$ cat src/rtl/bitty_ctrl_pkg.sv
// Shared definitions for the bitty ALU control unit: FSM state encoding,
// instruction format codes and instruction field bit positions.
// Used by bitty_ctrl; the register file is width-parameterised and standalone.
package bitty_ctrl_pkg;

  typedef enum logic [1:0] {
    IDLE  = 2'd0,
    FETCH = 2'd1,
    EXEC  = 2'd2,
    WB    = 2'd3
  } state_t;

  localparam logic [1:0] FMT_ALU = 2'b00;
  localparam logic [1:0] FMT_LDI = 2'b01;
  localparam logic [1:0] FMT_CMP = 2'b10;
  localparam logic [1:0] FMT_ILL = 2'b11;

  // Instruction field positions (low bit of each field unless noted)
  localparam int RX_LO    = 13;
  localparam int RY_LO    = 10;
  localparam int SEL_LO   = 6;
  localparam int SEL_W    = 4;
  localparam int MODE_BIT = 5;
  localparam int IMM_LO   = 5;
  localparam int IMM_W    = 8;
  localparam int FMT_LO   = 0;

endpackage

$ cat src/rtl/bitty_regfile.sv
// Register file: 2**REG_ADDR_W x DATA_W, two combinational operand reads plus a debug read.
// Latency: reads combinational, write lands on the rising edge; synchronous reset clears all.
// Option BITTY_CTRL_R0_ZERO_EN: R0 reads as zero and writes to it are dropped.
module bitty_regfile #(
  parameter int DATA_W     = 16,
  parameter int REG_ADDR_W = 3
) (
  input  logic                  clk,
  input  logic                  reset,
  input  logic [REG_ADDR_W-1:0] rd_addr_a,
  output logic [DATA_W-1:0]     rd_data_a,
  input  logic [REG_ADDR_W-1:0] rd_addr_b,
  output logic [DATA_W-1:0]     rd_data_b,
  input  logic [REG_ADDR_W-1:0] dbg_addr,
  output logic [DATA_W-1:0]     dbg_data,
  input  logic                  wr_en,
  input  logic [REG_ADDR_W-1:0] wr_addr,
  input  logic [DATA_W-1:0]     wr_data
);

  localparam int NREG = 2 ** REG_ADDR_W;

  logic [DATA_W-1:0] regs [NREG];
  logic              wr_ok;

`ifdef BITTY_CTRL_R0_ZERO_EN
  assign wr_ok     = wr_en && (wr_addr != '0);
  assign rd_data_a = (rd_addr_a == '0) ? '0 : regs[rd_addr_a];
  assign rd_data_b = (rd_addr_b == '0) ? '0 : regs[rd_addr_b];
  assign dbg_data  = (dbg_addr  == '0) ? '0 : regs[dbg_addr];
`else
  assign wr_ok     = wr_en;
  assign rd_data_a = regs[rd_addr_a];
  assign rd_data_b = regs[rd_addr_b];
  assign dbg_data  = regs[dbg_addr];
`endif

  // Storage: clear everything on reset, otherwise a single write per cycle
  always_ff @(posedge clk) begin
    if (reset) begin
      for (int i = 0; i < NREG; i++) regs[i] <= '0;
    end else if (wr_ok) begin
      regs[wr_addr] <= wr_data;
    end
  end

endmodule

$ cat src/rtl/bitty_ctrl.sv
// Control unit driving the bitty ALU: decode, operand fetch, execute, writeback.
// Latency: ALU/CMP retire 3 cycles after accept, LDI and illegal retire 1 cycle after accept.
// Backpressure: instr_ready only in IDLE; one instruction in flight. Option: BITTY_CTRL_R0_ZERO_EN.
module bitty_ctrl
  import bitty_ctrl_pkg::*;
#(
  parameter int DATA_W     = 16,
  parameter int REG_ADDR_W = 3
) (
  input  logic                  clk,
  input  logic                  reset,
  input  logic                  instr_valid,
  output logic                  instr_ready,
  input  logic [15:0]           instr,
  output logic [DATA_W-1:0]     alu_in_a,
  output logic [DATA_W-1:0]     alu_in_b,
  output logic [3:0]            alu_select,
  output logic                  alu_mode,
  input  logic [DATA_W-1:0]     alu_out,
  input  logic                  alu_carry,
  input  logic                  alu_compare,
  output logic                  carry_flag,
  output logic                  compare_flag,
  output logic                  done,
  output logic                  err,
  input  logic [REG_ADDR_W-1:0] dbg_addr,
  output logic [DATA_W-1:0]     dbg_data
);

  state_t                  state, state_nxt;
  logic [15:0]             ir;
  logic [DATA_W-1:0]       result;
  logic [REG_ADDR_W-1:0]   rx, ry;
  logic [1:0]              ir_fmt, in_fmt;
  logic [DATA_W-1:0]       rd_a, rd_b;
  logic                    wr_en;
  logic [DATA_W-1:0]       wr_data;
  logic [DATA_W-1:0]       imm_ext;

  // Reserved bits [4:2] carry no meaning
  logic unused_rsvd;
  assign unused_rsvd = ^ir[4:2];

  assign rx      = ir[RX_LO +: REG_ADDR_W];
  assign ry      = ir[RY_LO +: REG_ADDR_W];
  assign ir_fmt  = ir[FMT_LO +: 2];
  assign in_fmt  = instr[FMT_LO +: 2];
  assign imm_ext = {{(DATA_W-IMM_W){1'b0}}, ir[IMM_LO +: IMM_W]};

  assign instr_ready = (state == IDLE) && !reset;
  assign done        = (state == WB) && !reset;
  assign err         = done && (ir_fmt == FMT_ILL);
  assign wr_en       = done && ((ir_fmt == FMT_ALU) || (ir_fmt == FMT_LDI));
  assign wr_data     = (ir_fmt == FMT_LDI) ? imm_ext : result;

  bitty_regfile #(
    .DATA_W     (DATA_W),
    .REG_ADDR_W (REG_ADDR_W)
  ) u_regfile (
    .clk       (clk),
    .reset     (reset),
    .rd_addr_a (rx),
    .rd_data_a (rd_a),
    .rd_addr_b (ry),
    .rd_data_b (rd_b),
    .dbg_addr  (dbg_addr),
    .dbg_data  (dbg_data),
    .wr_en     (wr_en),
    .wr_addr   (rx),
    .wr_data   (wr_data)
  );

  // State register
  always_ff @(posedge clk) begin
    if (reset) state <= IDLE;
    else       state <= state_nxt;
  end

  // Next state: ALU/CMP take the full operand path, LDI/illegal go straight to writeback
  always_comb begin
    state_nxt = state;
    case (state)
      IDLE: begin
        if (instr_valid) begin
          if ((in_fmt == FMT_ALU) || (in_fmt == FMT_CMP)) state_nxt = FETCH;
          else                                            state_nxt = WB;
        end
      end
      FETCH:   state_nxt = EXEC;
      EXEC:    state_nxt = WB;
      WB:      state_nxt = IDLE;
      default: state_nxt = IDLE;
    endcase
  end

  // Datapath registers: IR on accept, ALU operands in FETCH, result and flags in EXEC
  always_ff @(posedge clk) begin
    if (reset) begin
      ir           <= '0;
      result       <= '0;
      alu_in_a     <= '0;
      alu_in_b     <= '0;
      alu_select   <= '0;
      alu_mode     <= 1'b0;
      carry_flag   <= 1'b0;
      compare_flag <= 1'b0;
    end else begin
      case (state)
        IDLE: if (instr_valid) ir <= instr;
        FETCH: begin
          alu_in_a   <= rd_a;
          alu_in_b   <= rd_b;
          alu_select <= ir[SEL_LO +: SEL_W];
          alu_mode   <= ir[MODE_BIT];
        end
        EXEC: begin
          result       <= alu_out;
          carry_flag   <= alu_carry;
          compare_flag <= alu_compare;
        end
        default: ;
      endcase
    end
  end

endmodule

$ cat config.mk
export PLATFORM = asap7
export DESIGN_NAME = bitty_ctrl
export DESIGN_NICKNAME = d
export VERILOG_FILES = /design/src/rtl/bitty_ctrl_pkg.sv /design/src/rtl/bitty_regfile.sv /design/src/rtl/bitty_ctrl.sv
export SDC_FILE = /design/constraint.sdc
export NUM_CORES = 1
export LEC_CHECK = 0
export BUFFER_PORTS_ARGS = -buffer_cell BUFx4_ASAP7_75t_R
export CAP_MARGIN = 20
export CELL_PAD_IN_SITES_DETAIL_PLACEMENT = 1
export CELL_PAD_IN_SITES_GLOBAL_PLACEMENT = 1
export CORE_MARGIN = 1
export CORE_UTILIZATION = 52
export CORNER = BC
export CTS_CLUSTER_DIAMETER = 5
export DETAILED_ROUTE_END_ITERATION = 8
export HOLD_SLACK_MARGIN = 5.0
export MAX_ROUTING_LAYER = M5
export PLACE_DENSITY_LB_ADDON = 0.1
export SYNTH_ARGS = -nofsm -noshare
export SYNTH_HDL_FRONTEND = slang
export SYNTH_SLANG_ARGS = --single-unit
$ cat constraint.sdc
# times in ps, capacitances in fF
create_clock -name clk -period 420 [get_ports clk]
set_input_delay 42 -clock clk [delete_from_list [all_inputs] [get_ports clk]]
set_output_delay 42 -clock clk [all_outputs]
set_load 2 [all_outputs]
$ cat asap7_excerpts/config.mk
# Some lines of asap7/config.mk
# The design's config.mk overrides what is set with ?=.
export DONT_USE_CELLS          = *x1p*_ASAP7* *xp*_ASAP7*
export DONT_USE_CELLS          += SDF* ICG*
export IO_PLACER_H             ?= M4
export IO_PLACER_V             ?= M5
export MIN_ROUTING_LAYER       ?= M2
export MIN_CLK_ROUTING_LAYER   ?= M4
export MAX_ROUTING_LAYER       ?= M7
$ cat asap7_excerpts/tech.lef
# Some lines of asap7/lef/asap7_tech_1x_201209.lef
LAYER M1
  TYPE ROUTING ;
  DIRECTION VERTICAL ;
  PITCH 0.036 ;
  WIDTH 0.018 ;
END M1
LAYER M2
  TYPE ROUTING ;
  DIRECTION HORIZONTAL ;
  WIDTH 0.018 ;
  PITCH 0.045 0.036 ;
END M2
LAYER M3
  TYPE ROUTING ;
  DIRECTION VERTICAL ;
  PITCH 0.036 ;
  WIDTH 0.018 ;
END M3
LAYER M4
  TYPE ROUTING ;
  DIRECTION HORIZONTAL ;
  PITCH 0.048 ;
  WIDTH 0.024 ;
END M4
LAYER M5
  TYPE ROUTING ;
  DIRECTION VERTICAL ;
  PITCH 0.048 ;
  WIDTH 0.024 ;
END M5
LAYER M6
  TYPE ROUTING ;
  DIRECTION HORIZONTAL ;
  PITCH 0.064 ;
  WIDTH 0.032 ;
END M6
LAYER M7
  TYPE ROUTING ;
  DIRECTION VERTICAL ;
  PITCH 0.064 ;
  WIDTH 0.032 ;
  TYPE ROUTING ;
  DIRECTION VERTICAL ;
END M7
# Some lines of asap7/lef/asap7sc7p5t_28_R_1x_220121a.lef
SITE asap7sc7p5t
  CLASS CORE ;
  SIZE 0.054 BY 0.270 ;
END asap7sc7p5t
$ cat asap7_excerpts/setRC.tcl
# Some lines of asap7/setRC.tcl
# Resistance in kohm and capacitance in fF, per um of wire. Final timing uses extracted values instead.
set_layer_rc -layer M2 -resistance 4.62311E-02 -capacitance 1.84542E-01
set_layer_rc -layer M3 -resistance 3.63251E-02 -capacitance 1.53955E-01
set_layer_rc -layer M4 -resistance 2.03083E-02 -capacitance 1.89434E-01
set_layer_rc -layer M5 -resistance 1.93005E-02 -capacitance 1.71593E-01
set_layer_rc -layer M6 -resistance 1.18619E-02 -capacitance 1.76146E-01
set_layer_rc -layer M7 -resistance 1.25311E-02 -capacitance 1.47030E-01
set_wire_rc -signal -resistance 3.23151E-02 -capacitance 1.73323E-01
set_wire_rc -clock -resistance 5.13971E-02 -capacitance 1.44549E-01
$ cat asap7_excerpts/cells.lib
/* An excerpt, not the whole library; the values are those that the flow read. Cells: for some kinds
   of gate, the type with the most instances after synthesis (run 1). It also covers part of the
   worst setup path after synthesis (run 1). Delay tables are given for some arcs of that path.
   Where several tables fit an arc's edges, the slowest sets its delay; tables that set no delay on
   this path are left out. The other tables are samples, cut to their first index points. All files
   have the units and conditions of the first. Other cells, attributes and tables are omitted. */
/* asap7/lib/NLDM/asap7sc7p5t_AO_RVT_FF_nldm_211120.lib.gz */
library (asap7sc7p5t_AO_RVT_FF_nldm_211120) {
  delay_model : table_lookup;
  capacitive_load_unit (1,ff);
  leakage_power_unit : "1pW";
  time_unit : "1ps";
  voltage_unit : "1V";
  nom_temperature : 0;
  nom_voltage : 0.77;
  operating_conditions (PVT_0P77V_0C) {
    process : 1;
    temperature : 0;
    voltage : 0.77;
  }
  cell (AO21x1_ASAP7_75t_R) {
    area : 0.08748;
    leakage_power () {
      value : 82.0151;
    }
    pin (Y) {
      direction : output;
      function : "(A1 * A2) + (B)";
    }
    pin (A1) {
      direction : input;
      capacitance : 0.620008;
    }
    pin (A2) {
      direction : input;
      capacitance : 0.634173;
    }
    pin (B) {
      direction : input;
      capacitance : 0.634463;
    }
  }
}
/* asap7/lib/NLDM/asap7sc7p5t_INVBUF_RVT_FF_nldm_220122.lib.gz */
library (asap7sc7p5t_INVBUF_RVT_FF_nldm_211120) {
  lu_table_template (delay_template_7x7_x1) {
    variable_1 : input_net_transition;
    variable_2 : total_output_net_capacitance;
  }
  cell (BUFx2_ASAP7_75t_R) {
    area : 0.0729;
    pin (Y) {
      direction : output;
      function : "A";
      timing () {
        related_pin : "A";
        timing_sense : positive_unate;
        timing_type : combinational;
        cell_rise (delay_template_7x7_x1) {
          index_1 ("5, 10, 20, 40, 80, 160, 320");
          index_2 ("1.44, 2.88, 5.76, 11.52, 23.04, 46.08, 92.16");
          values ( \
            "12.833, 15.1458, 19.2469, 27.0069, 42.2618, 72.6543, 133.354", \
            "14.375, 16.6819, 20.7855, 28.5441, 43.7948, 74.1835, 134.892", \
            "17.1077, 19.4002, 23.4934, 31.2509, 46.5124, 76.8973, 137.61", \
            "20.8177, 23.184, 27.2907, 35.1222, 50.3904, 80.7705, 141.482", \
            "25.6039, 28.1015, 32.3042, 40.0777, 55.4388, 85.8452, 146.558", \
            "31.6728, 34.398, 38.8072, 46.5747, 61.8341, 92.0182, 152.527", \
            "38.4882, 41.6179, 46.4592, 54.3858, 69.8277, 100.137, 160.306" \
          );
        }
      }
    }
    pin (A) {
      direction : input;
      capacitance : 0.577042;
    }
  }
  cell (INVx1_ASAP7_75t_R) {
    area : 0.04374;
    pin (Y) {
      direction : output;
      function : "!A";
      timing () {
        related_pin : "A";
        timing_sense : negative_unate;
        timing_type : combinational;
        cell_fall (delay_template_7x7_x1) {
          index_1 ("5, 10, 20, 40, 80, 160, 320");
          index_2 ("0.72, 1.44, 2.88, 5.76, 11.52, 23.04, 46.08");
          values ( \
            "4.69356, 6.37879, 9.72935, 16.3992, 29.7051, 56.2699, 109.458", \
            "5.91043, 7.93671, 11.3697, 17.9746, 31.2557, 57.8164, 110.967", \
            "7.4414, 10.1602, 14.3589, 21.2492, 34.4354, 61.0358, 114.182", \
            "9.35102, 13.0167, 18.6943, 27.2499, 40.9069, 67.4718, 120.526", \
            "11.6061, 16.525, 24.021, 35.6269, 53.035, 80.1167, 133.667", \
            "14.0438, 20.6049, 30.6629, 45.8437, 69.4384, 104.651, 159.314", \
            "15.9662, 24.7547, 38.2493, 58.9832, 90.5531, 137.12, 207.424" \
          );
        }
      }
    }
    pin (A) {
      direction : input;
      capacitance : 0.683716;
    }
  }
}
/* asap7/lib/NLDM/asap7sc7p5t_OA_RVT_FF_nldm_211120.lib.gz */
library (asap7sc7p5t_OA_RVT_FF_nldm_211120) {
  lu_table_template (delay_template_7x7_x1) {
    variable_1 : input_net_transition;
    variable_2 : total_output_net_capacitance;
  }
  power_lut_template (power_template_7x7_x1) {
    variable_1 : input_transition_time;
    variable_2 : total_output_net_capacitance;
  }
  cell (OA211x2_ASAP7_75t_R) {
    area : 0.11664;
    leakage_power () {
      value : 109.87;
    }
    pin (Y) {
      direction : output;
      function : "(A1 * B * C) + (A2 * B * C)";
      timing () {
        related_pin : "C";
        timing_sense : positive_unate;
        timing_type : combinational;
        when : "(A1 * A2 * B)";
        cell_fall (delay_template_7x7_x1) {
          index_1 ("5, 10, 20, 40, 80, 160, 320");
          index_2 ("1.44, 2.88, 5.76, 11.52, 23.04, 46.08, 92.16");
          values ( \
            "27.1437, 30.0481, 34.6625, 42.3958, 56.3538, 83.3534, 137.074", \
            "28.6706, 31.5883, 36.2155, 43.9349, 57.895, 84.929, 138.605", \
            "31.9513, 34.8739, 39.486, 47.2416, 61.2327, 88.2592, 141.959", \
            "39.046, 41.9706, 46.5695, 54.2892, 68.2576, 95.2904, 148.977", \
            "51.105, 54.2167, 59.0118, 66.8086, 80.8461, 107.709, 161.442", \
            "68.6112, 72.0345, 77.2663, 85.5249, 99.8177, 126.838, 180.398", \
            "94.7547, 98.6063, 104.514, 113.382, 128.08, 155.176, 208.584" \
          );
        }
      }
      internal_power () {
        related_pin : "C";
        when : "(!A1 * A2 * B)";
        rise_power (power_template_7x7_x1) {
          index_1 ("5, 10");
          index_2 ("1.44, 2.88, 5.76");
          values ( \
            "0.241871, 0.248194, 0.257926", \
            "0.239628, 0.245737, 0.255553" \
          );
        }
      }
    }
    pin (A1) {
      direction : input;
      capacitance : 0.541166;
    }
    pin (A2) {
      direction : input;
      capacitance : 0.570419;
    }
    pin (B) {
      direction : input;
      capacitance : 0.437017;
    }
    pin (C) {
      direction : input;
      capacitance : 0.447261;
    }
  }
}
/* asap7/lib/NLDM/asap7sc7p5t_SIMPLE_RVT_FF_nldm_211120.lib.gz */
library (asap7sc7p5t_SIMPLE_RVT_FF_nldm_250407) {
  cell (NAND2x1_ASAP7_75t_R) {
    area : 0.08748;
    cell_leakage_power : 73.0228;
    leakage_power () {
      value : 73.0228;
    }
    pin (Y) {
      direction : output;
      function : "(!A) + (!B)";
    }
    pin (A) {
      direction : input;
      capacitance : 1.07898;
    }
    pin (B) {
      direction : input;
      capacitance : 1.08055;
    }
  }
}
/* asap7/lib/NLDM/asap7sc7p5t_SEQ_RVT_FF_nldm_220123.lib */
library (asap7sc7p5t_SEQ_RVT_FF_nldm_220123) {
  power_lut_template (passive_power_template_7x1) {
    variable_1 : input_transition_time;
  }
  cell (DFFHQNx1_ASAP7_75t_R) {
    area : 0.2916;
    leakage_power () {
      value : 150.698;
    }
    pin (QN) {
      direction : output;
      function : "IQN";
    }
    pin (CLK) {
      direction : input;
      capacitance : 0.52201;
      internal_power () {
        when : "(!D * !QN)";
        fall_power (passive_power_template_7x1) {
          index_1 ("5, 10, 20");
          values ( \
            "0.729938, 0.724046, 0.718802" \
          );
        }
      }
    }
    pin (D) {
      direction : input;
      capacitance : 0.62135;
    }
    ff (IQN,IQNN) {
      clocked_on : "CLK";
      next_state : "!D";
    }
  }
}
### Word level (Yosys, flattened, before mapping)

Memories as Yosys holds them, arrays and structs flattened. A register that Yosys moved wholly into a read port is not among the register bits.
Cells that the tools add are included.

* memories: 1
* logic and storage cells: 39
* bits in writable memories: 128
* flip-flop bits (word level): 41
* bits of input ports: 40

Memories
* u_regfile.regs: words 8, bits a word 16, rd ports 3, clocked after Yosys merged registers in 2, wr ports 8, line bitty_regfile.sv:23 `logic [DATA_W-1:0] regs [NREG];`

* muxes and demuxes: 12
* reductions and logical operators: 12
* eq/ne operators: 7

Operators with widths (count)
* $mux W16: 2
* $reduce_or A16 Y1: 1
* $eq A2 B2 Y1 const B: 4
* $pmux W2 S4: 1
* $logic_not A2 Y1: 3
* $mux W1: 6
* $eq A2 B1 Y1 const B: 2
* $logic_and A1 B1 Y1: 4
* $mux W2: 2
* $mux W3: 1
* $logic_or A1 B1 Y1: 2
* $ne A2 B2 Y1 const B: 1
* $reduce_and A2 Y1: 1
* $logic_not A1 Y1: 1

### Longest topological paths before layout

Gate-level depths: netlist (run 1).

* depth in word-level cells: 8
* mapped depth: 8
* depth with buffers taken out: 5

### By module

Synthesis (run 1) repeated with hierarchy kept, for this count alone.

* cell total of the unflattened synthesis: 1351
* area total of the unflattened synthesis: 169.347 µm²

By module, submodules not included
* bitty_regfile: cells an instance 1009, seq. area each 37.325 µm², times used 1, area an instance 124.863 µm²
* bitty_ctrl: cells an instance 342, seq. area each 20.412 µm², times used 1, area an instance 44.484 µm²

### Worst setup path after synthesis (run 1)

No wires, ideal clock.

* path type: input to output
* from: in dbg_addr[0]
* to: out dbg_data[10]
* path buffers: 2
* path slack: 218.2 ps
* required time: 378.0 ps
* stages on the path: 6
* arrival time: 159.8 ps
* path through: BUFx2 INVx1 BUFx2 OA211x2 AO21x1 OA21x2

* cells in the longest elaborated chain, start to end: 1

Ends and longest elaborated chain
* from (decl): line bitty_ctrl.sv:26 `input logic [REG_ADDR_W-1:0] dbg_addr,`
* $mem_v2 Z8 W16
* to (decl): line bitty_ctrl.sv:27 `output logic [DATA_W-1:0] dbg_data`

Every way passes these cells.

### Final worst setup path (run 1)

* from: in dbg_addr[0]
* to: out dbg_data[15]

Same word-level chain as after synthesis.

### Cells and area after synthesis (run 1), for the excerpt's cell types

Instances and area
* DFFHQNx1: count 198, area of all instances 57.737 µm²
* NAND2x1: count 164, area of all instances 14.347 µm²
* OA211x2: count 163, area of all instances 19.012 µm²
* AO21x1: count 161, area of all instances 14.084 µm²
* INVx1: count 149, area of all instances 6.517 µm²
* BUFx2: count 113, area of all instances 8.238 µm²
* other types (21): count 485, area of all instances 51.526 µm²
* total: count 1433, area of all instances 171.461 µm²

### Worst setup path after synthesis (run 1), arc by arc

No wires, ideal clock.

* path type: input to output
* arrival at the input port: 42.0 ps

Arc by arc
* BUFx2: pins A->Y, edge in and out rise->rise, input slew 0.0 ps, fanout 9, load 5.80 fF, cell delay 17.8 ps
* INVx1: pins A->Y, edge in and out rise->fall, input slew 20.1 ps, fanout 7, load 3.21 fF, cell delay 15.2 ps
* BUFx2: pins A->Y, edge in and out fall->fall, input slew 19.7 ps, fanout 10, load 4.39 fF, cell delay 22.3 ps
* OA211x2: pins C->Y, edge in and out fall->fall, input slew 14.2 ps, fanout 1, load 0.63 fF, cell delay 28.4 ps
* AO21x1: pins B->Y, edge in and out fall->fall, input slew 9.2 ps, fanout 1, load 0.65 fF, cell delay 15.7 ps
* OA21x2: pins A2->Y, edge in and out fall->fall, input slew 7.1 ps, fanout 1, load 2.00 fF, cell delay 18.4 ps

* arrival time: 159.8 ps
* required time: 378.0 ps
* path slack: 218.2 ps

==> metrics.cfg, run 1 <==
[yosys]
yosys.area.top_type = DFFHQNx1
ys_types = 27
synth_ff_type = DFFHQNx1
synth_most_common_cell = DFFHQNx1
synth_async_sr_flop_share_pct = 0
synth_cells = 1433
synthTopCellsByArea = DFFHQNx1, OA211x2, NAND2x1, AO21x1, OR3x1
syn_nets = 1473
synth_area_um2 = 171
synthTopCellsByCount = DFFHQNx1, NAND2x1, OA211x2, AO21x1, INVx1
yosysTopAreaCellShare_pct = 33.7
synth_warnings = 1
ys_seq_elements = 198
yosysSeqAreaShare_pct = 33.7
avgSynthCellArea_um2 = 0.120

[die]
num_rows = 66
initial_core_util_pct = 53.2
die_y_um = 20.2
fp.dieArea_um2 = 406
core_um2 = 322
io_pins = 98
die-width_um = 20.2

[worst_setup_path]
end_kind = output pin
max_stage_delay_ps = 61
worst-path-buf-inv = 3
cp_common_cell = BUFx4
required_ps = 378
worstPathArrival_ps = 273
path_cells = BUFx4, INVx1, OA211x2, AO21x1, OA21x2, BUFx4
setup.worst_path.class = input pin to output pin
cp_top_family = buffers and inverters
cp_slowest_cell = INVx1
worstPathMaxFanout = 43
cp-start-kind = input pin

[route]
vias = 13831
drt-vias-per-instance = 8.60
wirelength_um = 4870
drt-initial-drc-count = 351
drtAntennaViolNets = 0
post_drt_wl_per_cell_um = 3.03
drc = 0
first_pass_iters = 5

[timing]
drv_slew = 0
fmax_mhz = 3180
hold_viol = 0
worst_pin_slew_ps = 220
fin_worst_skew_ps = 10.3
fin_crit_sh_pct = 74.9
slew-limit-headroom_pct = 31.2
min_period_ps = 315
rsz0062_at_grt = false
fin_setup_tns_ps = 0
setup_viol = 0
fin_ws_ps = 105

[clock_network]
tritoncts = done
cts_made_buffers = 17
cts_setup_buffers = 0
clk_pin_slew_worst_paths_ps = 16
cts_resized = 0
worstSkewPairLatency_ps = 70
cts.htree.levels = 4
hold_buffers = 32
cts_sinks = 198
cts-root-buf = BUFx4
cts.path.max_buffers = 2

[finish]
area_growth_pct = 7.01
final_util_pct = 56.9
n_antenna_cell = 0
layout.nets = 1503
drive_gt1_share_pct = 29.6
fillers = 2372

[power]
vdd_ir_drop_max_mv = 3.75
p_per_area_nw_per_um2 = 9740
comb_power_share_pct = 20.8
p_switching_w = 0.000515
power_frac_seq_pct = 43.7
internal_power_w = 0.00127
power_w = 0.00179
swShare_pct = 28.8
p_leak_nw = 123
pwr-share-clk_pct = 35.5

[grt]
globalRouteOverflowTotal = 0
grt_max_degree = 81
grt.total_usage_pct = 18.6
grt_first_pass_wirelength_um = 7110
grt_pass1_vias = 12127

[placed_design]
detailed_place_hpwl_um = 3000
place.gp.congestion = 0.619
post-place-ws_ps = 116
portBuffers = 94

[outcome]
status = complete, no violations

[run]
max_cap_viol_count = 0

[worst_hold_path]
hp-class = input pin to flip-flop

[final timing paths]
kind,slack [ps],to,depth (start not counted),start
worst max-delay path,105,dbg_data[15],6,dbg_addr[0]
worst min-delay path,8,result[13]$_SDFFE_PP0P_,3,alu_out[13]
worst min register to register,47,u_regfile.regs[3][13]$_SDFFCE_PN0P_,2,u_regfile.regs[3][13]$_SDFFCE_PN0P_
worst max register to register,106,u_regfile.regs[3][7]$_SDFFCE_PN0P_,4,ir[15]$_SDFFE_PP0P_
[power by group through the flow]
stage / combinational [W] / clock [W] / sequential (W)
after global routing: 0.000385 / 0.000656 / 0.000782
after CTS: 0.000369 / 0.000636 / 0.000781
after detailed placement: 0.000362 / 0 / 0.000804
final: 0.000372 / 0.000635 / 0.000780
after global placement: 0.000360 / 0 / 0.000804
after floorplan: 0.000295 / 0 / 0.000790
[routing by layer]
layer  track usage (%)  wire length (um)
M2                35.2              1880
M3                28.0              2280
M4                4.17               631
M5                2.31                73
M6                   -                 0
M7                   -                 0
[state kept, by name, summed over array words and instances, names as in the netlist]
register,cells
carry_flag,1
alu_mode,1
u_regfile.regs,128
alu_select,4
result,16
alu_in_a,16
compare_flag,1
alu_in_b,16
state,2
ir,13
[logic make-up (layout without fill, tap and decap cells)]
logic type | Yosys count | in the layout | share of synthesized area [%]
AND/OR/NAND/NOR | 438 | 438 | 23.2
AO/OA/AOI/OAI | 510 | 510 | 32.5
flip-flops | 198 | 198 | 33.7
buffers and inverters | 287 | 330 | 10.7
[cells in the final DEF, fill, tap and decap left out, types with 5 or more instances in the layout]
cell type	netlist	layout
INVx1	149	148
AO22x1	16	16
BUFx4	0	95
OA21x2	56	56
OR4x1	5	5
OA31x2	16	16
OR5x1	6	6
BUFx10	0	16
AND3x1	51	51
BUFx2	113	35
OAI21x1	80	80
OA211x2	163	163
NOR2x1	71	71
OR3x1	113	113
BUFx3	10	18
AO21x1	161	161
NAND2x1	164	164
AOI21x1	8	8
AND4x1	18	18
DFFHQNx1	198	196
AO21x2	10	10
[final cells by class]
cell class	count	area [um2]	area share, %
Timing Repair Buffer	148	14.0	7.64
Clock inverter	7	0.612	0.334
Clock buffer	25	5.18	2.82
Multi-Input combinational cell	948	95.4	52.0
Sequential cell	198	57.8	31.5
Inverter	150	6.63	3.62
Tap cell	132	3.85	2.10
[worst min-delay path: cells and delay by family]
kind | cells | cell delay (ps)
buffers and inverters | 2 | 27
AO/OA/AOI/OAI | 1 | 21
[per-stage QoR]
stage               hold WS [ps]  instance area [um2]  instances
floorplan                   45.2                  171       1433
global placement            46.4                  175       1543
detailed placement          46.5                  175       1543
CTS                         5.77                  183       1607
global route                5.03                  183       1608
finish                      7.59                  183       1608
(Power assumes the default switching activity.)
==> run 2, diff against run 1 <==
--- a/config.mk
+++ b/config.mk
@@ -10,7 +10,7 @@
 export CELL_PAD_IN_SITES_DETAIL_PLACEMENT = 1
 export CELL_PAD_IN_SITES_GLOBAL_PLACEMENT = 1
 export CORE_MARGIN = 1
-export CORE_UTILIZATION = 52
+export CORE_UTILIZATION = 48
 export CORNER = BC
 export CTS_CLUSTER_DIAMETER = 5
 export DETAILED_ROUTE_END_ITERATION = 8
==> constraint.sdc (replaced) <==
# times in ps, capacitances in fF
create_clock -name clk -period 300 [get_ports clk]
set_input_delay 30 -clock clk [delete_from_list [all_inputs] [get_ports clk]]
set_output_delay 30 -clock clk [all_outputs]
set_load 2 [all_outputs]
==> metrics.cfg, run 2 (same netlist as run 1, synthesis figures left out) <==
[outcome]
status = complete, no violations

[worst_setup_path]
cp_slowest_cell = DFFHQNx1
cp-start-kind = flip-flop
setup.worst_path.class = flip-flop to flip-flop
worst-path-buf-inv = 2  ; -1
path_cells = INVx1, BUFx3, AND5x2, OR3x1, OAI21x1
worstPathMaxFanout = 27  ; -37%
max_stage_delay_ps = 72  ; +11 ps
worstPathArrival_ps = 312  ; +39 ps
end_kind = flip-flop
cp_top_family = buffers and inverters
required_ps = 351  ; -27 ps

[clock_network]
cts_setup_buffers = 0  ; unchanged
cts.htree.levels = 4  ; unchanged
worstSkewPairLatency_ps = 66  ; -4 ps
cts-root-buf = BUFx4
hold_buffers = 66  ; +110%
cts_resized = 0  ; unchanged
clk_pin_slew_worst_paths_ps = 15  ; about the same
tritoncts = done
cts_sinks = 198  ; unchanged
cts_made_buffers = 17  ; unchanged
cts.path.max_buffers = 2  ; unchanged

[timing]
setup_viol = 0  ; unchanged
drv_slew = 0  ; unchanged
worst_pin_slew_ps = 233  ; +13.0 ps
fin_ws_ps = 38.4  ; -66.9 ps
fin_crit_sh_pct = 87.2
hold_viol = 0  ; unchanged
rsz0062_at_grt = false
fin_setup_tns_ps = 0  ; unchanged
whs_ps = 12.2  ; +4.57 ps
fmax_mhz = 3820
min_period_ps = 262
fin_worst_skew_ps = 5.37  ; -4.95 ps
slew-limit-headroom_pct = 27.1  ; -4.1 points

[placed_design]
detailed_place_hpwl_um = 3120  ; +4.2%
place.gp.congestion = 0.613  ; -0.97%
portBuffers = 94  ; unchanged
dp.cells = 1567  ; +1.6%
post-place-ws_ps = 40.3  ; -75.6 ps

[power]
p_leak_nw = 127  ; +3.6%
p_per_area_nw_per_um2 = 13600  ; +39%
vdd_ir_drop_max_mv = 5.65  ; +51%
power_w = 0.00255  ; +43%

[die]
io_pins = 98  ; unchanged
num_rows = 69  ; +4.5%
core_um2 = 351  ; +8.9%
die-width_um = 20.9  ; +3.7%
die_y_um = 20.9  ; +3.7%
fp.dieArea_um2 = 437  ; +7.5%
initial_core_util_pct = 48.8  ; -4.4 points

[route]
first_pass_iters = 4  ; -1
drt-vias-per-instance = 8.42  ; -2.1%
wirelength_um = 5050  ; +3.7%
post_drt_wl_per_cell_um = 3.04  ; +0.21%
drc = 0  ; unchanged
drtAntennaViolNets = 0  ; unchanged
vias = 14006  ; +1.3%
drt-initial-drc-count = 313  ; -11%

[finish]
layout.nets = 1554  ; +3.4%
top_register = u_regfile.regs
area_growth_pct = 9.78
multi_input_area_um2 = 95.4  ; unchanged
n_antenna_cell = 0  ; unchanged
drive_gt1_share_pct = 31.9  ; +2.3 points
largest_reg_flops = 128  ; unchanged
layout_commonest_cell = DFFHQNx1
fillers = 2476  ; +4.4%
ff_latch_area_um2 = 57.8  ; unchanged
final_cell_mix = DFFHQNx1, NAND2x1, OA211x2
instances_no_fill = 1664  ; +3.5%

[grt]
grt_pass1_vias = 12484  ; +2.9%
grt_max_degree = 77  ; -4.9%
grt.total_usage_pct = 18.1  ; -0.54 points
globalRouteOverflowTotal = 0  ; unchanged
grt_first_pass_wirelength_um = 7350  ; +3.3%

[run]
max_cap_viol_count = 0  ; unchanged

[worst_hold_path]
hp-class = input pin to flip-flop

## run 2: routing by layer
layer,wire [um],GRT usage (%)
M6,0,-
M5,75,2.25
M2,1940,32.2
M3,2510,29.1
M4,518,3.59
M7,0,-
## run 2: cell type report
class | count | share of cell area (%)
timing repair buffer | 199 | 9.74
sequential | 198 | 30.7
clock inverter | 2 | 0.0930
multi-input combinational | 948 | 50.7
inverter | 150 | 3.52
tap | 138 | 2.14
clock buffer | 29 | 3.11
## run 2: report_power, final
group	internal, W	switching (W)	leakage, nW
clock network	0.000548	0.000374	5.70
registers	0.00105	0.0000277	32.7
logic	0.000241	0.000309	88.8
## run 2: worst paths after layout
| kind | from | endpoint | depth (start not counted) | slack (ps) |
|---|---|---|---|---|
| worst max-delay path | ir[15]$_SDFFE_PP0P_ | u_regfile.regs[4][15]$_SDFFCE_PN0P_ | 5 | 38 |
| worst min-delay path | instr[14] | ir[14]$_SDFFE_PP0P_ | 4 | 12 |
| worst max register to register | ir[15]$_SDFFE_PP0P_ | u_regfile.regs[4][15]$_SDFFCE_PN0P_ | 5 | 38 |
| worst min register to register | u_regfile.regs[4][14]$_SDFFCE_PN0P_ | u_regfile.regs[4][14]$_SDFFCE_PN0P_ | 2 | 47 |
## run 2: metrics by stage
step / util, % / instance area (um2)
after floorplan: - / 171
after global placement: 50.5 / 177
after detailed placement: 50.5 / 177
after CTS: 53.6 / 188
after global routing: 53.6 / 188
final: 53.6 / 188
## run 2: worst register-to-register path, stage by stage (launching register included)
cell and delay [ps]:
DFFHQNx1 72, INVx1 44, BUFx3 41, AND5x2 52, OR3x1 32, OAI21x1 7
==> run 3, diff against run 2 <==
--- a/config.mk
+++ b/config.mk
@@ -16,7 +16,8 @@
 export DETAILED_ROUTE_END_ITERATION = 8
 export HOLD_SLACK_MARGIN = 5.0
 export MAX_ROUTING_LAYER = M5
-export PLACE_DENSITY_LB_ADDON = 0.1
+export PLACE_DENSITY = 0.93
+export SLEW_MARGIN = 20
 export SYNTH_ARGS = -nofsm -noshare
 export SYNTH_HDL_FRONTEND = slang
 export SYNTH_SLANG_ARGS = --single-unit
==> metrics.cfg, run 3 (same netlist as run 1, synthesis figures left out) <==
[power]
vdd_ir_drop_max_mv = 5.10  ; -9.6%
p_leak_nw = 128  ; +0.48%
p_per_area_nw_per_um2 = 13600  ; about the same

[die]
core_um2 = 351  ; unchanged
fp.dieArea_um2 = 437  ; unchanged
io_pins = 98  ; unchanged
initial_core_util_pct = 48.8  ; unchanged
num_rows = 69  ; unchanged
die-width_um = 20.9  ; unchanged
die_y_um = 20.9  ; unchanged

[timing]
fin_crit_sh_pct = 89.9  ; +2.7 points
drv_slew = 0  ; unchanged
fin_setup_tns_ps = 0  ; unchanged
fin_worst_skew_ps = 4.89  ; -0.488 ps
setup_viol = 0  ; unchanged
fmax_mhz = 3710  ; -3.0%
worst_pin_slew_ps = 197  ; -35.9 ps
rsz0062_at_grt = false
min_period_ps = 270  ; +8.15 ps
slew-limit-headroom_pct = 38.3  ; +11 points
whs_ps = 12.8  ; +0.666 ps
hold_viol = 0  ; unchanged

[finish]
top_register = u_regfile.regs
fin_area_um2 = 188  ; about the same
drive_gt1_share_pct = 31.8  ; -0.13 points
largest_reg_flops = 128  ; unchanged
layout_commonest_cell = DFFHQNx1
layout.nets = 1552  ; -0.13%
final_cell_mix = DFFHQNx1, NAND2x1, OA211x2
instances_no_fill = 1661  ; -0.18%
n_antenna_cell = 0  ; unchanged
area_growth_pct = 9.85  ; about the same

[clock_network]
cts.path.max_buffers = 2  ; unchanged
tritoncts = done
cts_sinks = 198  ; unchanged
cts-root-buf = BUFx4
cts_made_buffers = 17  ; unchanged
hold_buffers = 65  ; -1.5%
clk_pin_slew_worst_paths_ps = 15  ; about the same
cts_resized = 0  ; unchanged
cts_setup_buffers = 0  ; unchanged
cts.htree.levels = 4  ; unchanged
worstSkewPairLatency_ps = 65  ; about the same

[route]
drc = 0  ; unchanged
post_drt_wl_per_cell_um = 3.02  ; -0.39%
vias = 14158  ; +1.1%
first_pass_iters = 4  ; unchanged
drt-initial-drc-count = 435  ; +39%
wirelength_um = 5020  ; -0.57%
drt-vias-per-instance = 8.52  ; +1.3%
drtAntennaViolNets = 0  ; unchanged

[worst_setup_path]
setup.worst_path.class = input pin to output pin
required_ps = 270  ; -81 ps
worstPathMaxFanout = 39  ; +44%
cp-start-kind = input pin
end_kind = output pin
worstPathArrival_ps = 240  ; -72 ps

[placed_design]
place.gp.congestion = 0.638  ; +4.1%
dp.cells = 1566  ; -0.064%
portBuffers = 94  ; unchanged
dpl_cell_area_um2 = 178  ; +0.15%
detailed_place_hpwl_um = 3110  ; -0.42%

[grt]
grt.total_usage_pct = 18.0  ; -0.079 points
grt_pass1_vias = 12869  ; +3.1%
globalRouteOverflowTotal = 0  ; unchanged
grt_first_pass_wirelength_um = 7440  ; +1.3%
grt_max_degree = 69  ; -10%

[run]
max_cap_viol_count = 0  ; unchanged

[outcome]
status = complete, no violations

[worst_hold_path]
hp-class = input pin to flip-flop

-- run 3: changes by cell type in the layout (fill, tap and decap cells not counted), moves of 2 or more --
cell,before,now
BUFx24,2,4
BUFx3,30,28
BUFx12,5,2
INVx6,0,3
BUFx2,69,67
-- run 3: per-stage QoR --
stage               utilization (%)  total power (W)  worst slack, ps
floorplan                         -          0.00152              100
global placement               50.6          0.00163             38.2
detailed placement             50.6          0.00164             34.6
CTS                            53.6          0.00254             39.5
global route                   53.6          0.00260             30.8
finish                         53.6          0.00255             30.2
-- run 3: final cells by class --
type                            count  area [um2]
Fill cell                        2431         163
Multi-Input combinational cell    948        95.4
Sequential cell                   198        57.8
Timing Repair Buffer              197        18.5
Inverter                          150        6.63
Clock buffer                       25        5.41
Tap cell                          138        4.02
Clock inverter                      5       0.554
-- run 3: metal layers --
metal / global-route usage [%] / vias to the layer above / part of all wire [%] / routed length, um
M2: 32.0 / 7769 / 34 / 1710
M7: - / - / 0 / 0
M5: 2.17 / 0 / 1.7 / 86
M6: - / 0 / 0 / 0
M1: - / 5130 / - / -
M4: 3.78 / 100 / 15 / 737
M3: 28.9 / 1159 / 50 / 2490
-- run 3: power by group --
part           internal, W  leakage (nW)  switching [W]  total (W)
clock             0.000523          5.66       0.000394   0.000917
combinational     0.000245          89.4       0.000308   0.000553
sequential         0.00105          32.7      0.0000300    0.00108
-- run 3: critical path, cell delays in order --
cell and delay (ps):
BUFx4 35, INVx1 59, OA211x2 49, OR3x1 21
OA21x2 15, BUFx4 20
-- run 3: path summary, 6_finish.rpt --
check	depth (start not counted)	startpoint	slack, ps	end
setup / recovery	6	dbg_addr[1]	30	dbg_data[11]
hold / removal	4	alu_out[14]	13	result[14]$_SDFFE_PP0P_
setup reg to reg	5	ir[14]$_SDFFE_PP0P_	60	alu_in_a[14]$_SDFFE_PP0P_
hold reg to reg	2	u_regfile.regs[6][11]$_SDFFCE_PN0P_	48	u_regfile.regs[6][11]$_SDFFCE_PN0P_
